--- config.mk ---
export PLATFORM = asap7
export DESIGN_NAME = sevenseg_scan_ctrl
export DESIGN_NICKNAME = d
export VERILOG_FILES = /design/src/rtl/sevenseg_scan_ctrl.sv
export SDC_FILE = /design/constraint.sdc
export NUM_CORES = 1
export LEC_CHECK = 0
export BUFFER_PORTS_ARGS = -buffer_cell BUFx4_ASAP7_75t_R
export CAP_MARGIN = 20
export CORE_AREA = 1 1 11.5 12.7
export CORNER = TC
export DETAILED_ROUTE_END_ITERATION = 10
export DIE_AREA = 0 0 12.5 13.7
export GPL_TIMING_DRIVEN = 0
export PLACE_DENSITY_LB_ADDON = 0.15
export SETUP_SLACK_MARGIN = 2.0
export SLEW_MARGIN = 10
export SYNTH_ARGS = -nofsm -noshare
export SYNTH_HDL_FRONTEND = slang
export SYNTH_SLANG_ARGS = --single-unit
--- constraint.sdc ---
# times in ps, capacitances in fF
create_clock -name clk -period 475 [get_ports clk]
set_input_delay 47.5 -clock clk [delete_from_list [all_inputs] [get_ports clk]]
set_output_delay 47.5 -clock clk [all_outputs]
set_load 5 [all_outputs]
--- src/rtl/sevenseg_scan_ctrl.sv ---
// Multiplexed seven-segment scan controller with a double-buffered digit memory.
// Shadow writes reach the displayed buffer only at frame boundaries, so a frame never tears.
module sevenseg_scan_ctrl #(
  parameter int DIGITS       = 4,
  parameter int PRESCALE     = 1000,
  parameter int BLANK_CYCLES = 8,
  parameter int AW           = (DIGITS > 1) ? $clog2(DIGITS) : 1
) (
  input  logic              clk,
  input  logic              rst,
  input  logic              enable,
  input  logic              wr_en,
  input  logic [AW-1:0]     wr_addr,
  input  logic [4:0]        wr_data,
  input  logic              commit,
  output logic              commit_pending,
  output logic [6:0]        seg_out,
  output logic [DIGITS-1:0] dig_sel,
  output logic              frame_tick
);
  localparam int DW = $clog2(DIGITS);
  localparam int CW = $clog2(PRESCALE);
  localparam logic [CW-1:0] CNT_LAST   = CW'(PRESCALE - 1);
  localparam logic [CW-1:0] BLANK_LAST = CW'(BLANK_CYCLES - 1);
  localparam logic [DW-1:0] DIG_LAST   = DW'(DIGITS - 1);
  localparam logic [4:0]    BLANK_CODE = 5'b1_0000;

  typedef enum logic [1:0] {S_IDLE, S_BLANK, S_SHOW} state_t;
  localparam state_t FIRST_PH = (BLANK_CYCLES == 0) ? S_SHOW : S_BLANK;

  state_t          state_q, state_d;
  logic [DW-1:0]   digit_q, digit_d;
  logic [CW-1:0]   cnt_q, cnt_d;
  logic            pending_q, pending_d;
  logic            apply;
  logic [4:0]      shadow_q [DIGITS];
  logic [4:0]      shadow_d [DIGITS];
  logic [4:0]      active_q [DIGITS];
  logic [4:0]      active_d [DIGITS];
  logic [6:0]        seg_q, seg_d;
  logic [DIGITS-1:0] dig_q, dig_d;
  logic              tick_q, tick_d;

  function automatic logic [6:0] decode(input logic [4:0] code);
    logic [6:0] s;
    case (code[3:0])
      4'd0:    s = 7'h3F;
      4'd1:    s = 7'h06;
      4'd2:    s = 7'h5B;
      4'd3:    s = 7'h4F;
      4'd4:    s = 7'h66;
      4'd5:    s = 7'h6D;
      4'd6:    s = 7'h7C;
      4'd7:    s = 7'h07;
      4'd8:    s = 7'h7F;
      4'd9:    s = 7'h67;
      default: s = 7'h00;
    endcase
    return code[4] ? 7'h00 : s;
  endfunction

  // The slot counter runs 0..PRESCALE-1 across both BLANK and SHOW phases.
  always_comb begin
    state_d = state_q;
    digit_d = digit_q;
    cnt_d   = cnt_q;
    if (!enable) begin
      state_d = S_IDLE;
      digit_d = '0;
      cnt_d   = '0;
    end else begin
      case (state_q)
        S_IDLE: begin
          state_d = FIRST_PH;
          digit_d = '0;
          cnt_d   = '0;
        end
        S_BLANK: begin
          cnt_d = cnt_q + 1'b1;
          if (cnt_q == BLANK_LAST) state_d = S_SHOW;
        end
        S_SHOW: begin
          if (cnt_q == CNT_LAST) begin
            cnt_d   = '0;
            digit_d = (digit_q == DIG_LAST) ? '0 : digit_q + 1'b1;
            state_d = FIRST_PH;
          end else begin
            cnt_d = cnt_q + 1'b1;
          end
        end
        default: state_d = S_IDLE;
      endcase
    end
  end

  // The copy reads the pre-edge shadow, so a write in the frame_tick cycle misses it.
  always_comb begin
    apply    = tick_q & pending_q;
    active_d = active_q;
    if (apply) active_d = shadow_q;
    shadow_d = shadow_q;
    for (int i = 0; i < DIGITS; i++) begin
      if (wr_en && (32'(wr_addr) == i)) shadow_d[i] = wr_data;
    end
    pending_d = commit | (pending_q & ~apply);
  end

  always_comb begin
    seg_d  = '0;
    dig_d  = '0;
    tick_d = 1'b0;
    if (state_d == S_SHOW) begin
      dig_d  = DIGITS'(1) << digit_d;
      seg_d  = decode(active_d[digit_d]);
      tick_d = (cnt_d == CNT_LAST) && (digit_d == DIG_LAST);
    end
  end

  always_ff @(posedge clk) begin
    if (rst) begin
      state_q   <= S_IDLE;
      digit_q   <= '0;
      cnt_q     <= '0;
      pending_q <= 1'b0;
      seg_q     <= '0;
      dig_q     <= '0;
      tick_q    <= 1'b0;
      for (int i = 0; i < DIGITS; i++) begin
        shadow_q[i] <= BLANK_CODE;
        active_q[i] <= BLANK_CODE;
      end
    end else begin
      state_q   <= state_d;
      digit_q   <= digit_d;
      cnt_q     <= cnt_d;
      pending_q <= pending_d;
      seg_q     <= seg_d;
      dig_q     <= dig_d;
      tick_q    <= tick_d;
      for (int i = 0; i < DIGITS; i++) begin
        shadow_q[i] <= shadow_d[i];
        active_q[i] <= active_d[i];
      end
    end
  end

  assign commit_pending = pending_q;
  assign seg_out        = seg_q;
  assign dig_sel        = dig_q;
  assign frame_tick     = tick_q;

endmodule
--- asap7_excerpts/config.mk ---
# Some lines of asap7/config.mk
# The design's config.mk overrides what is set with ?=.
export DONT_USE_CELLS          = *x1p*_ASAP7* *xp*_ASAP7*
export DONT_USE_CELLS          += SDF* ICG*
export IO_PLACER_H             ?= M4
export IO_PLACER_V             ?= M5
export MIN_ROUTING_LAYER       ?= M2
export MIN_CLK_ROUTING_LAYER   ?= M4
export MAX_ROUTING_LAYER       ?= M7
--- asap7_excerpts/tech.lef ---
# Some lines of asap7/lef/asap7_tech_1x_201209.lef
LAYER M1
  TYPE ROUTING ;
  DIRECTION VERTICAL ;
  PITCH 0.036 ;
  WIDTH 0.018 ;
END M1
LAYER M2
  TYPE ROUTING ;
  DIRECTION HORIZONTAL ;
  WIDTH 0.018 ;
  PITCH 0.045 0.036 ;
END M2
LAYER M3
  TYPE ROUTING ;
  DIRECTION VERTICAL ;
  PITCH 0.036 ;
  WIDTH 0.018 ;
END M3
LAYER M4
  TYPE ROUTING ;
  DIRECTION HORIZONTAL ;
  PITCH 0.048 ;
  WIDTH 0.024 ;
END M4
LAYER M5
  TYPE ROUTING ;
  DIRECTION VERTICAL ;
  PITCH 0.048 ;
  WIDTH 0.024 ;
END M5
LAYER M6
  TYPE ROUTING ;
  DIRECTION HORIZONTAL ;
  PITCH 0.064 ;
  WIDTH 0.032 ;
END M6
LAYER M7
  TYPE ROUTING ;
  DIRECTION VERTICAL ;
  PITCH 0.064 ;
  WIDTH 0.032 ;
  TYPE ROUTING ;
  DIRECTION VERTICAL ;
END M7
# Some lines of asap7/lef/asap7sc7p5t_28_R_1x_220121a.lef
SITE asap7sc7p5t
  CLASS CORE ;
  SIZE 0.054 BY 0.270 ;
END asap7sc7p5t
--- asap7_excerpts/setRC.tcl ---
# Some lines of asap7/setRC.tcl
# kohm/um and fF/um, for estimates until the routed wires are extracted.
set_layer_rc -layer M2 -resistance 4.62311E-02 -capacitance 1.84542E-01
set_layer_rc -layer M3 -resistance 3.63251E-02 -capacitance 1.53955E-01
set_layer_rc -layer M4 -resistance 2.03083E-02 -capacitance 1.89434E-01
set_layer_rc -layer M5 -resistance 1.93005E-02 -capacitance 1.71593E-01
set_layer_rc -layer M6 -resistance 1.18619E-02 -capacitance 1.76146E-01
set_layer_rc -layer M7 -resistance 1.25311E-02 -capacitance 1.47030E-01
set_wire_rc -signal -resistance 3.23151E-02 -capacitance 1.73323E-01
set_wire_rc -clock -resistance 5.13971E-02 -capacitance 1.44549E-01
--- asap7_excerpts/cells.lib ---
/* Parts of the Liberty data used for synthesis and timing (excerpt, values as in the source).
   Cells: for some kinds of gate, the type with the most instances after synthesis. Some cells of
   the worst setup path after layout are included. Delay tables are given for some arcs of that
   path. The other tables are samples, cut to their first index points. Units and nominal
   conditions, the same in each file, are given once. Other cells, attributes and tables are
   omitted. */
/* asap7/lib/NLDM/asap7sc7p5t_INVBUF_RVT_TT_nldm_220122.lib.gz */
library (asap7sc7p5t_INVBUF_RVT_TT_nldm_211120) {
  delay_model : table_lookup;
  capacitive_load_unit (1,ff);
  leakage_power_unit : "1pW";
  time_unit : "1ps";
  voltage_unit : "1V";
  nom_temperature : 25;
  nom_voltage : 0.7;
  operating_conditions (PVT_0P7V_25C) {
    process : 1;
    temperature : 25;
    voltage : 0.7;
  }
  lu_table_template (delay_template_7x7_x1) {
    variable_1 : input_net_transition;
    variable_2 : total_output_net_capacitance;
  }
  cell (INVx1_ASAP7_75t_R) {
    area : 0.04374;
    leakage_power () {
      value : 51.1588;
    }
    pin (Y) {
      direction : output;
      function : "!A";
      max_capacitance : 46.08;
    }
    pin (A) {
      direction : input;
      capacitance : 0.619928;
    }
  }
  cell (INVx4_ASAP7_75t_R) {
    area : 0.08748;
    pin (Y) {
      direction : output;
      function : "!A";
      max_capacitance : 184.32;
      timing () {
        related_pin : "A";
        timing_sense : negative_unate;
        timing_type : combinational;
        cell_fall (delay_template_7x7_x1) {
          index_1 ("5, 10, 20, 40, 80, 160, 320");
          index_2 ("2.88, 5.76, 11.52, 23.04, 46.08, 92.16, 184.32");
          values ( \
            "5.77387, 8.1719, 12.8876, 22.3056, 41.0858, 78.6737, 153.832", \
            "7.3937, 9.92727, 14.6436, 24.0479, 42.7903, 80.4096, 155.504", \
            "9.68742, 13.0611, 18.2537, 27.7135, 46.4989, 84.037, 159.265", \
            "12.6876, 17.405, 24.3913, 34.9901, 53.5655, 91.2315, 166.59", \
            "16.5167, 23.0462, 32.7445, 46.9008, 68.0923, 105.41, 180.271", \
            "21.3209, 30.2569, 43.6063, 62.9161, 92.1205, 134.655, 209.699", \
            "26.8802, 39.1896, 57.7266, 84.6504, 124.323, 182.389, 268.219" \
          );
        }
      }
    }
    pin (A) {
      direction : input;
      capacitance : 2.33645;
    }
  }
}
/* asap7/lib/NLDM/asap7sc7p5t_OA_RVT_TT_nldm_211120.lib.gz */
library (asap7sc7p5t_OA_RVT_TT_nldm_211120) {
  lu_table_template (delay_template_7x7_x1) {
    variable_1 : input_net_transition;
    variable_2 : total_output_net_capacitance;
  }
  cell (OA211x2_ASAP7_75t_R) {
    area : 0.11664;
    leakage_power () {
      value : 158.446;
    }
    pin (Y) {
      direction : output;
      function : "(A1 * B * C) + (A2 * B * C)";
      max_capacitance : 92.16;
      timing () {
        related_pin : "A1";
        timing_sense : positive_unate;
        timing_type : combinational;
        cell_rise (delay_template_7x7_x1) {
          index_1 ("5, 10, 20, 40, 80, 160, 320");
          index_2 ("1.44, 2.88, 5.76, 11.52, 23.04, 46.08, 92.16");
          values ( \
            "26.0492, 30.1948, 37.1163, 49.3414, 72.4842, 118.121, 209.116", \
            "27.4444, 31.5952, 38.5085, 50.7298, 73.8825, 119.529, 210.524", \
            "30.5091, 34.6449, 41.5378, 53.7815, 76.9395, 122.585, 213.587", \
            "36.2462, 40.3988, 47.3054, 59.5607, 82.7075, 128.369, 219.378", \
            "44.6327, 48.8613, 55.8159, 68.2865, 91.5128, 137.177, 228.186", \
            "55.7245, 60.074, 67.189, 79.3784, 102.921, 148.786, 239.724", \
            "69.3454, 74.2282, 81.7586, 94.1657, 117.352, 162.999, 254.447" \
          );
        }
      }
    }
    pin (A1) {
      direction : input;
      capacitance : 0.488092;
    }
    pin (A2) {
      direction : input;
      capacitance : 0.516908;
    }
    pin (B) {
      direction : input;
      capacitance : 0.393812;
    }
    pin (C) {
      direction : input;
      capacitance : 0.404454;
    }
  }
}
/* asap7/lib/NLDM/asap7sc7p5t_SEQ_RVT_TT_nldm_220123.lib */
library (asap7sc7p5t_SEQ_RVT_TT_nldm_220123) {
  power_lut_template (passive_power_template_7x1) {
    variable_1 : input_transition_time;
  }
  cell (DFFHQNx1_ASAP7_75t_R) {
    area : 0.2916;
    leakage_power () {
      value : 229.737;
    }
    pin (QN) {
      direction : output;
      function : "IQN";
      max_capacitance : 46.08;
    }
    pin (CLK) {
      direction : input;
      capacitance : 0.474736;
      internal_power () {
        when : "(!D * !QN)";
        fall_power (passive_power_template_7x1) {
          index_1 ("5, 10");
          values ( \
            "0.573837, 0.570405" \
          );
        }
      }
    }
    pin (D) {
      direction : input;
      capacitance : 0.558822;
    }
    ff (IQN,IQNN) {
      clocked_on : "CLK";
      next_state : "!D";
    }
  }
}
/* asap7/lib/NLDM/asap7sc7p5t_SIMPLE_RVT_TT_nldm_211120.lib.gz */
library (asap7sc7p5t_SIMPLE_RVT_TT_nldm_211120) {
  cell (NAND2x1_ASAP7_75t_R) {
    area : 0.08748;
    leakage_power () {
      value : 91.2355;
    }
    pin (Y) {
      direction : output;
      function : "(!A) + (!B)";
      max_capacitance : 46.08;
    }
    pin (A) {
      direction : input;
      capacitance : 0.990183;
    }
    pin (B) {
      direction : input;
      capacitance : 0.990331;
    }
  }
}
## Use of the excerpt's cells after synthesis

Cells by type:

| cell | number | total area (um^2) |
|---|---|---|
| DFFHQNx1 | 67 | 19.537 |
| NAND2x1 | 47 | 4.112 |
| INVx1 | 39 | 1.706 |
| OA211x2 | 38 | 4.432 |
| INVx4 | 1 | 0.087 |
| types not in the excerpt (33) | 209 | 22.016 |
| all cells | 401 | 51.890 |

## Worst setup path after layout, arc by arc

Loads are pin plus wire capacitance. Wire resistance can move a delay away from a plain table lookup.

- Path kind: register to register
- Launch clock arrival: 60.5 ps

Arcs:

| cell | arc | transitions | input wire delay (ps) | input transition (ps) | load capacitance (fF) | arc delay (ps) | arrival at the output (ps) |
|---|---|---|---|---|---|---|---|
| DFFHQNx1 | CLK->QN | rise->rise | 0.0 | 20.4 | 6.96 | 82.8 | 143.3 |
| INVx4 | A->Y | rise->fall | 0.4 | 73.0 | 4.57 | 19.3 | 163.0 |
| OR4x1 | B->Y | fall->fall | 0.4 | 24.1 | 1.99 | 45.0 | 208.4 |
| OR3x1 | C->Y | fall->fall | 0.1 | 24.1 | 1.37 | 35.1 | 243.6 |
| BUFx6f | A->Y | fall->fall | 0.1 | 16.5 | 7.41 | 22.7 | 266.5 |
| AO21x2 | A2->Y | fall->fall | 0.8 | 14.4 | 2.78 | 29.3 | 296.6 |
| BUFx6f | A->Y | fall->fall | 0.4 | 16.3 | 7.99 | 22.7 | 319.7 |
| OR3x1 | B->Y | fall->fall | 2.6 | 17.0 | 0.47 | 29.0 | 351.3 |
| OA211x2 | B->Y | fall->fall | 0.0 | 10.1 | 1.18 | 36.1 | 387.4 |
| OAI21x1 | A2->Y | fall->rise | 0.2 | 14.4 | 9.35 | 45.8 | 433.4 |
| OA211x2 | A1->Y | rise->rise | 1.2 | 90.7 | 0.65 | 43.8 | 478.3 |
| OA21x2 | B->Y | rise->rise | 0.1 | 12.8 | 0.60 | 21.4 | 499.8 |

- Data arrival time: 499.8 ps
- Data required time: 525.2 ps
- Path slack: 25.4 ps

==> qor.txt <==
CP max-delay cell - DFFHQNx1
Synth Instances - 401
Startpoint of the worst hold path - rst
Die width - 12.5 um
Final Instance Area - 58.6 um^2
P_leak - 0.0591 uW
Area leader, netlist - DFFHQNx1
Placer Congestion - 0.560
WHS Path Cells - 2
M3 wire length - 491 um
Tot Pwr - 322 uW
Hold Path End - active_q[17]$_SDFF_PP0_
Die H - 13.7 um
Synth top area share - 37.7%
First-pass GRT wire length - 1.61 mm
Fraction of layout cells with a size suffix above 1 - 37.9%
Largest cells by area after synthesis - DFFHQNx1, OA211x2, NAND2x1
# resized after CTS - 0
Worst hold path type - primary input to flip-flop
Clk pin slew, worst setup/hold paths - 21 ps
Largest net degree at the start of global routing - 11
RSZ-0062 raised after global routing - no
M4 routed WL - 46 um
Final worst-path cycle share - 94.7%
Placed insts - 510
WL per Instance - 1.84 um
Instance area at placement - 56.7 um^2
Final-stage net count - 447
YS warnings - 1
Final core utilization - 48.4%
Arrival @ worst endpoint - 500 ps
Reg-to-reg critical path startpoint - state_q[0]$_SDFF_PP0_
Setup crit end kind - flip-flop
Worst path cell trace - INVx4 -> OR4x1 -> OR3x1 -> BUFx6f -> AO21x2 -> BUFx6f -> OR3x1 -> OA211x2 -> OAI21x1 -> OA211x2 -> OA21x2
Crit-path max cell delay - 83 ps
Layout Cells excl Fill - 524
Ys async rst share - 0%
Root Buffer Master - BUFx4
Setup-failing EPs final - 0
Startpoint Class - flip-flop
Vias in the first global route - 3,380
Buf/Inv on CP - 3
Pins Over Slew Limit - 0
GRT Overall Usage - 7.30%
Worst-skew pair later-pin latency - 62 ps
Ports - 25
Remaining Overflow, GRT - 0
Port bufs - 23
Via count - 3,550
CTS max path bufs - 2
Post-DRT Antenna Nets - 0
FF-to-FF path depth - 11
Yosys reg bits - 67
CTS buffer count - 9
CP top delay family - compound AO/OA/AOI/OAI gates
Post-DR vias/cell - 6.77
Slew margin rel. - 71.7%
Multi-input gate area - 27.9 um^2
Syn_area_per_cell - 0.129 um^2
M2 WL - 402 um
Critical Path RT - 525 ps
Commonest cells after routing, fill and taps aside - DFFHQNx1, NAND2x1, INVx1
Max Cap Violations - 0
Core outline area - 121 um^2
TritonCTS clock tree - done
Std-Cell Rows - 43
Seq/Total Area, Yosys - 37.7%
Status - complete, no violations
Fill cell count - 649
Most common cell after layout, fill and taps aside - DFFHQNx1
Cell variety after synth - 38
DP Wirelength - 730 um
Post-CTS Hold Buffers - 0
Area growth, synth to finish - 13.0%
Setup TNS - 0 ps
Fin crit period - 450 ps
Reg area - 19.5 um^2
H-tree depth - 3
CP Class - flip-flop to flip-flop
Synth Cell Area - 51.9 um^2
Final hold violations - 0
Fmax - 2.22 GHz
R2R setup slack - 25 ps
CTS Sinks - 67
Clock Skew - 3.44 ps
Mapped Nets - 413
DRC violations left - 0
Reg-to-reg endpoint - seg_out[5]$_SDFF_PP0_
Worst-path maximum fanout - 10
Initial Utilization - 42.9%
Drt total wl - 963 um
DRT Pass-1 Iters - 4
# diodes - 0
Pwr/cell area - 5490 mW/mm^2
DR iter-0 viols - 95
DIE AREA - 171 um^2
VDD IR max - 2.60 mV
Primary FF master, synth - DFFHQNx1
Setup Buffers After CTS - 0
Worst slew pin tran - 90.7 ps
==> per-stage QoR <==
| stage | worst slack, ps | hold WS, ps |
|---|---|---|
| floorplan | 52.8 | 61.8 |
| global placement | 26.5 | 63.9 |
| detailed placement | 28.0 | 63.8 |
| CTS | 27.0 | 20.3 |
| global route | 11.4 | 20.2 |
| finish | 25.4 | 21.0 |
==> power breakdown <==
part	switching [uW]	internal (uW)	total (uW)
Sequential	2.98	170	173
Combinational	10.2	8.97	19.2
Clock	56.6	73.4	130
==> registers in the layout, summed over array words and instances, names as in the netlist <==
register and count:
digit_q 2, commit_pending 1, dig_sel 4, frame_tick 1, state_q 2, seg_out 7
active_q 20, shadow_q 20, cnt_q 10
==> synth_stat cells, drive strengths merged, types with 9 or more instances <==
library cell / count
BUF: 27
OA211: 38
DFFHQN: 67
INV: 42
OR2: 9
AND3: 17
AO21: 20
AND4: 13
OA21: 20
NAND2: 47
AND2: 20
OR3: 20
==> layer usage <==
layer	track usage, %	part of all wire, %	up-vias
M3	14.4	51	112
M7	0	0	-
M4	1.84	4.8	28
M5	2.64	2.4	0
M2	16.8	42	1933
M1	-	-	1477
M6	0	0	0
==> worst max path at each step <==
stage                                from                    end  slack (ps)  depth (start not counted)
floorplan           state_q[0]$_SDFF_PP0_  seg_out[5]$_SDFF_PP0_          53                         11
global placement    state_q[0]$_SDFF_PP0_  seg_out[5]$_SDFF_PP0_          27                         11
detailed placement  state_q[0]$_SDFF_PP0_  seg_out[5]$_SDFF_PP0_          28                         11
CTS                 state_q[0]$_SDFF_PP0_  seg_out[5]$_SDFF_PP0_          27                         11
global route        state_q[0]$_SDFF_PP0_  seg_out[5]$_SDFF_PP0_          11                         11
finish              state_q[0]$_SDFF_PP0_  seg_out[5]$_SDFF_PP0_          25                         11
==> logic make-up (layout without fill, tap and decap cells) <==
kind of cell,count (synthesis),count (layout),synth area share [%]
AND/OR/NAND/NOR,157,157,29.4
XOR/XNOR,3,3,0.927
AO/OA/AOI/OAI,105,105,23.5
flip-flops,67,67,37.7
buffers and inverters,69,106,8.51
==> cell type report <==
cell class | instances | share of cell area, %
multi-input cells | 265 | 47.7
flip-flops and latches | 67 | 33.3
plain buffers | 27 | 4.28
well taps | 86 | 4.28
repair buffers | 23 | 4.00
inverters | 42 | 3.26
clock buffers | 14 | 3.18
Note: power is estimated with default switching activity, not from simulation.
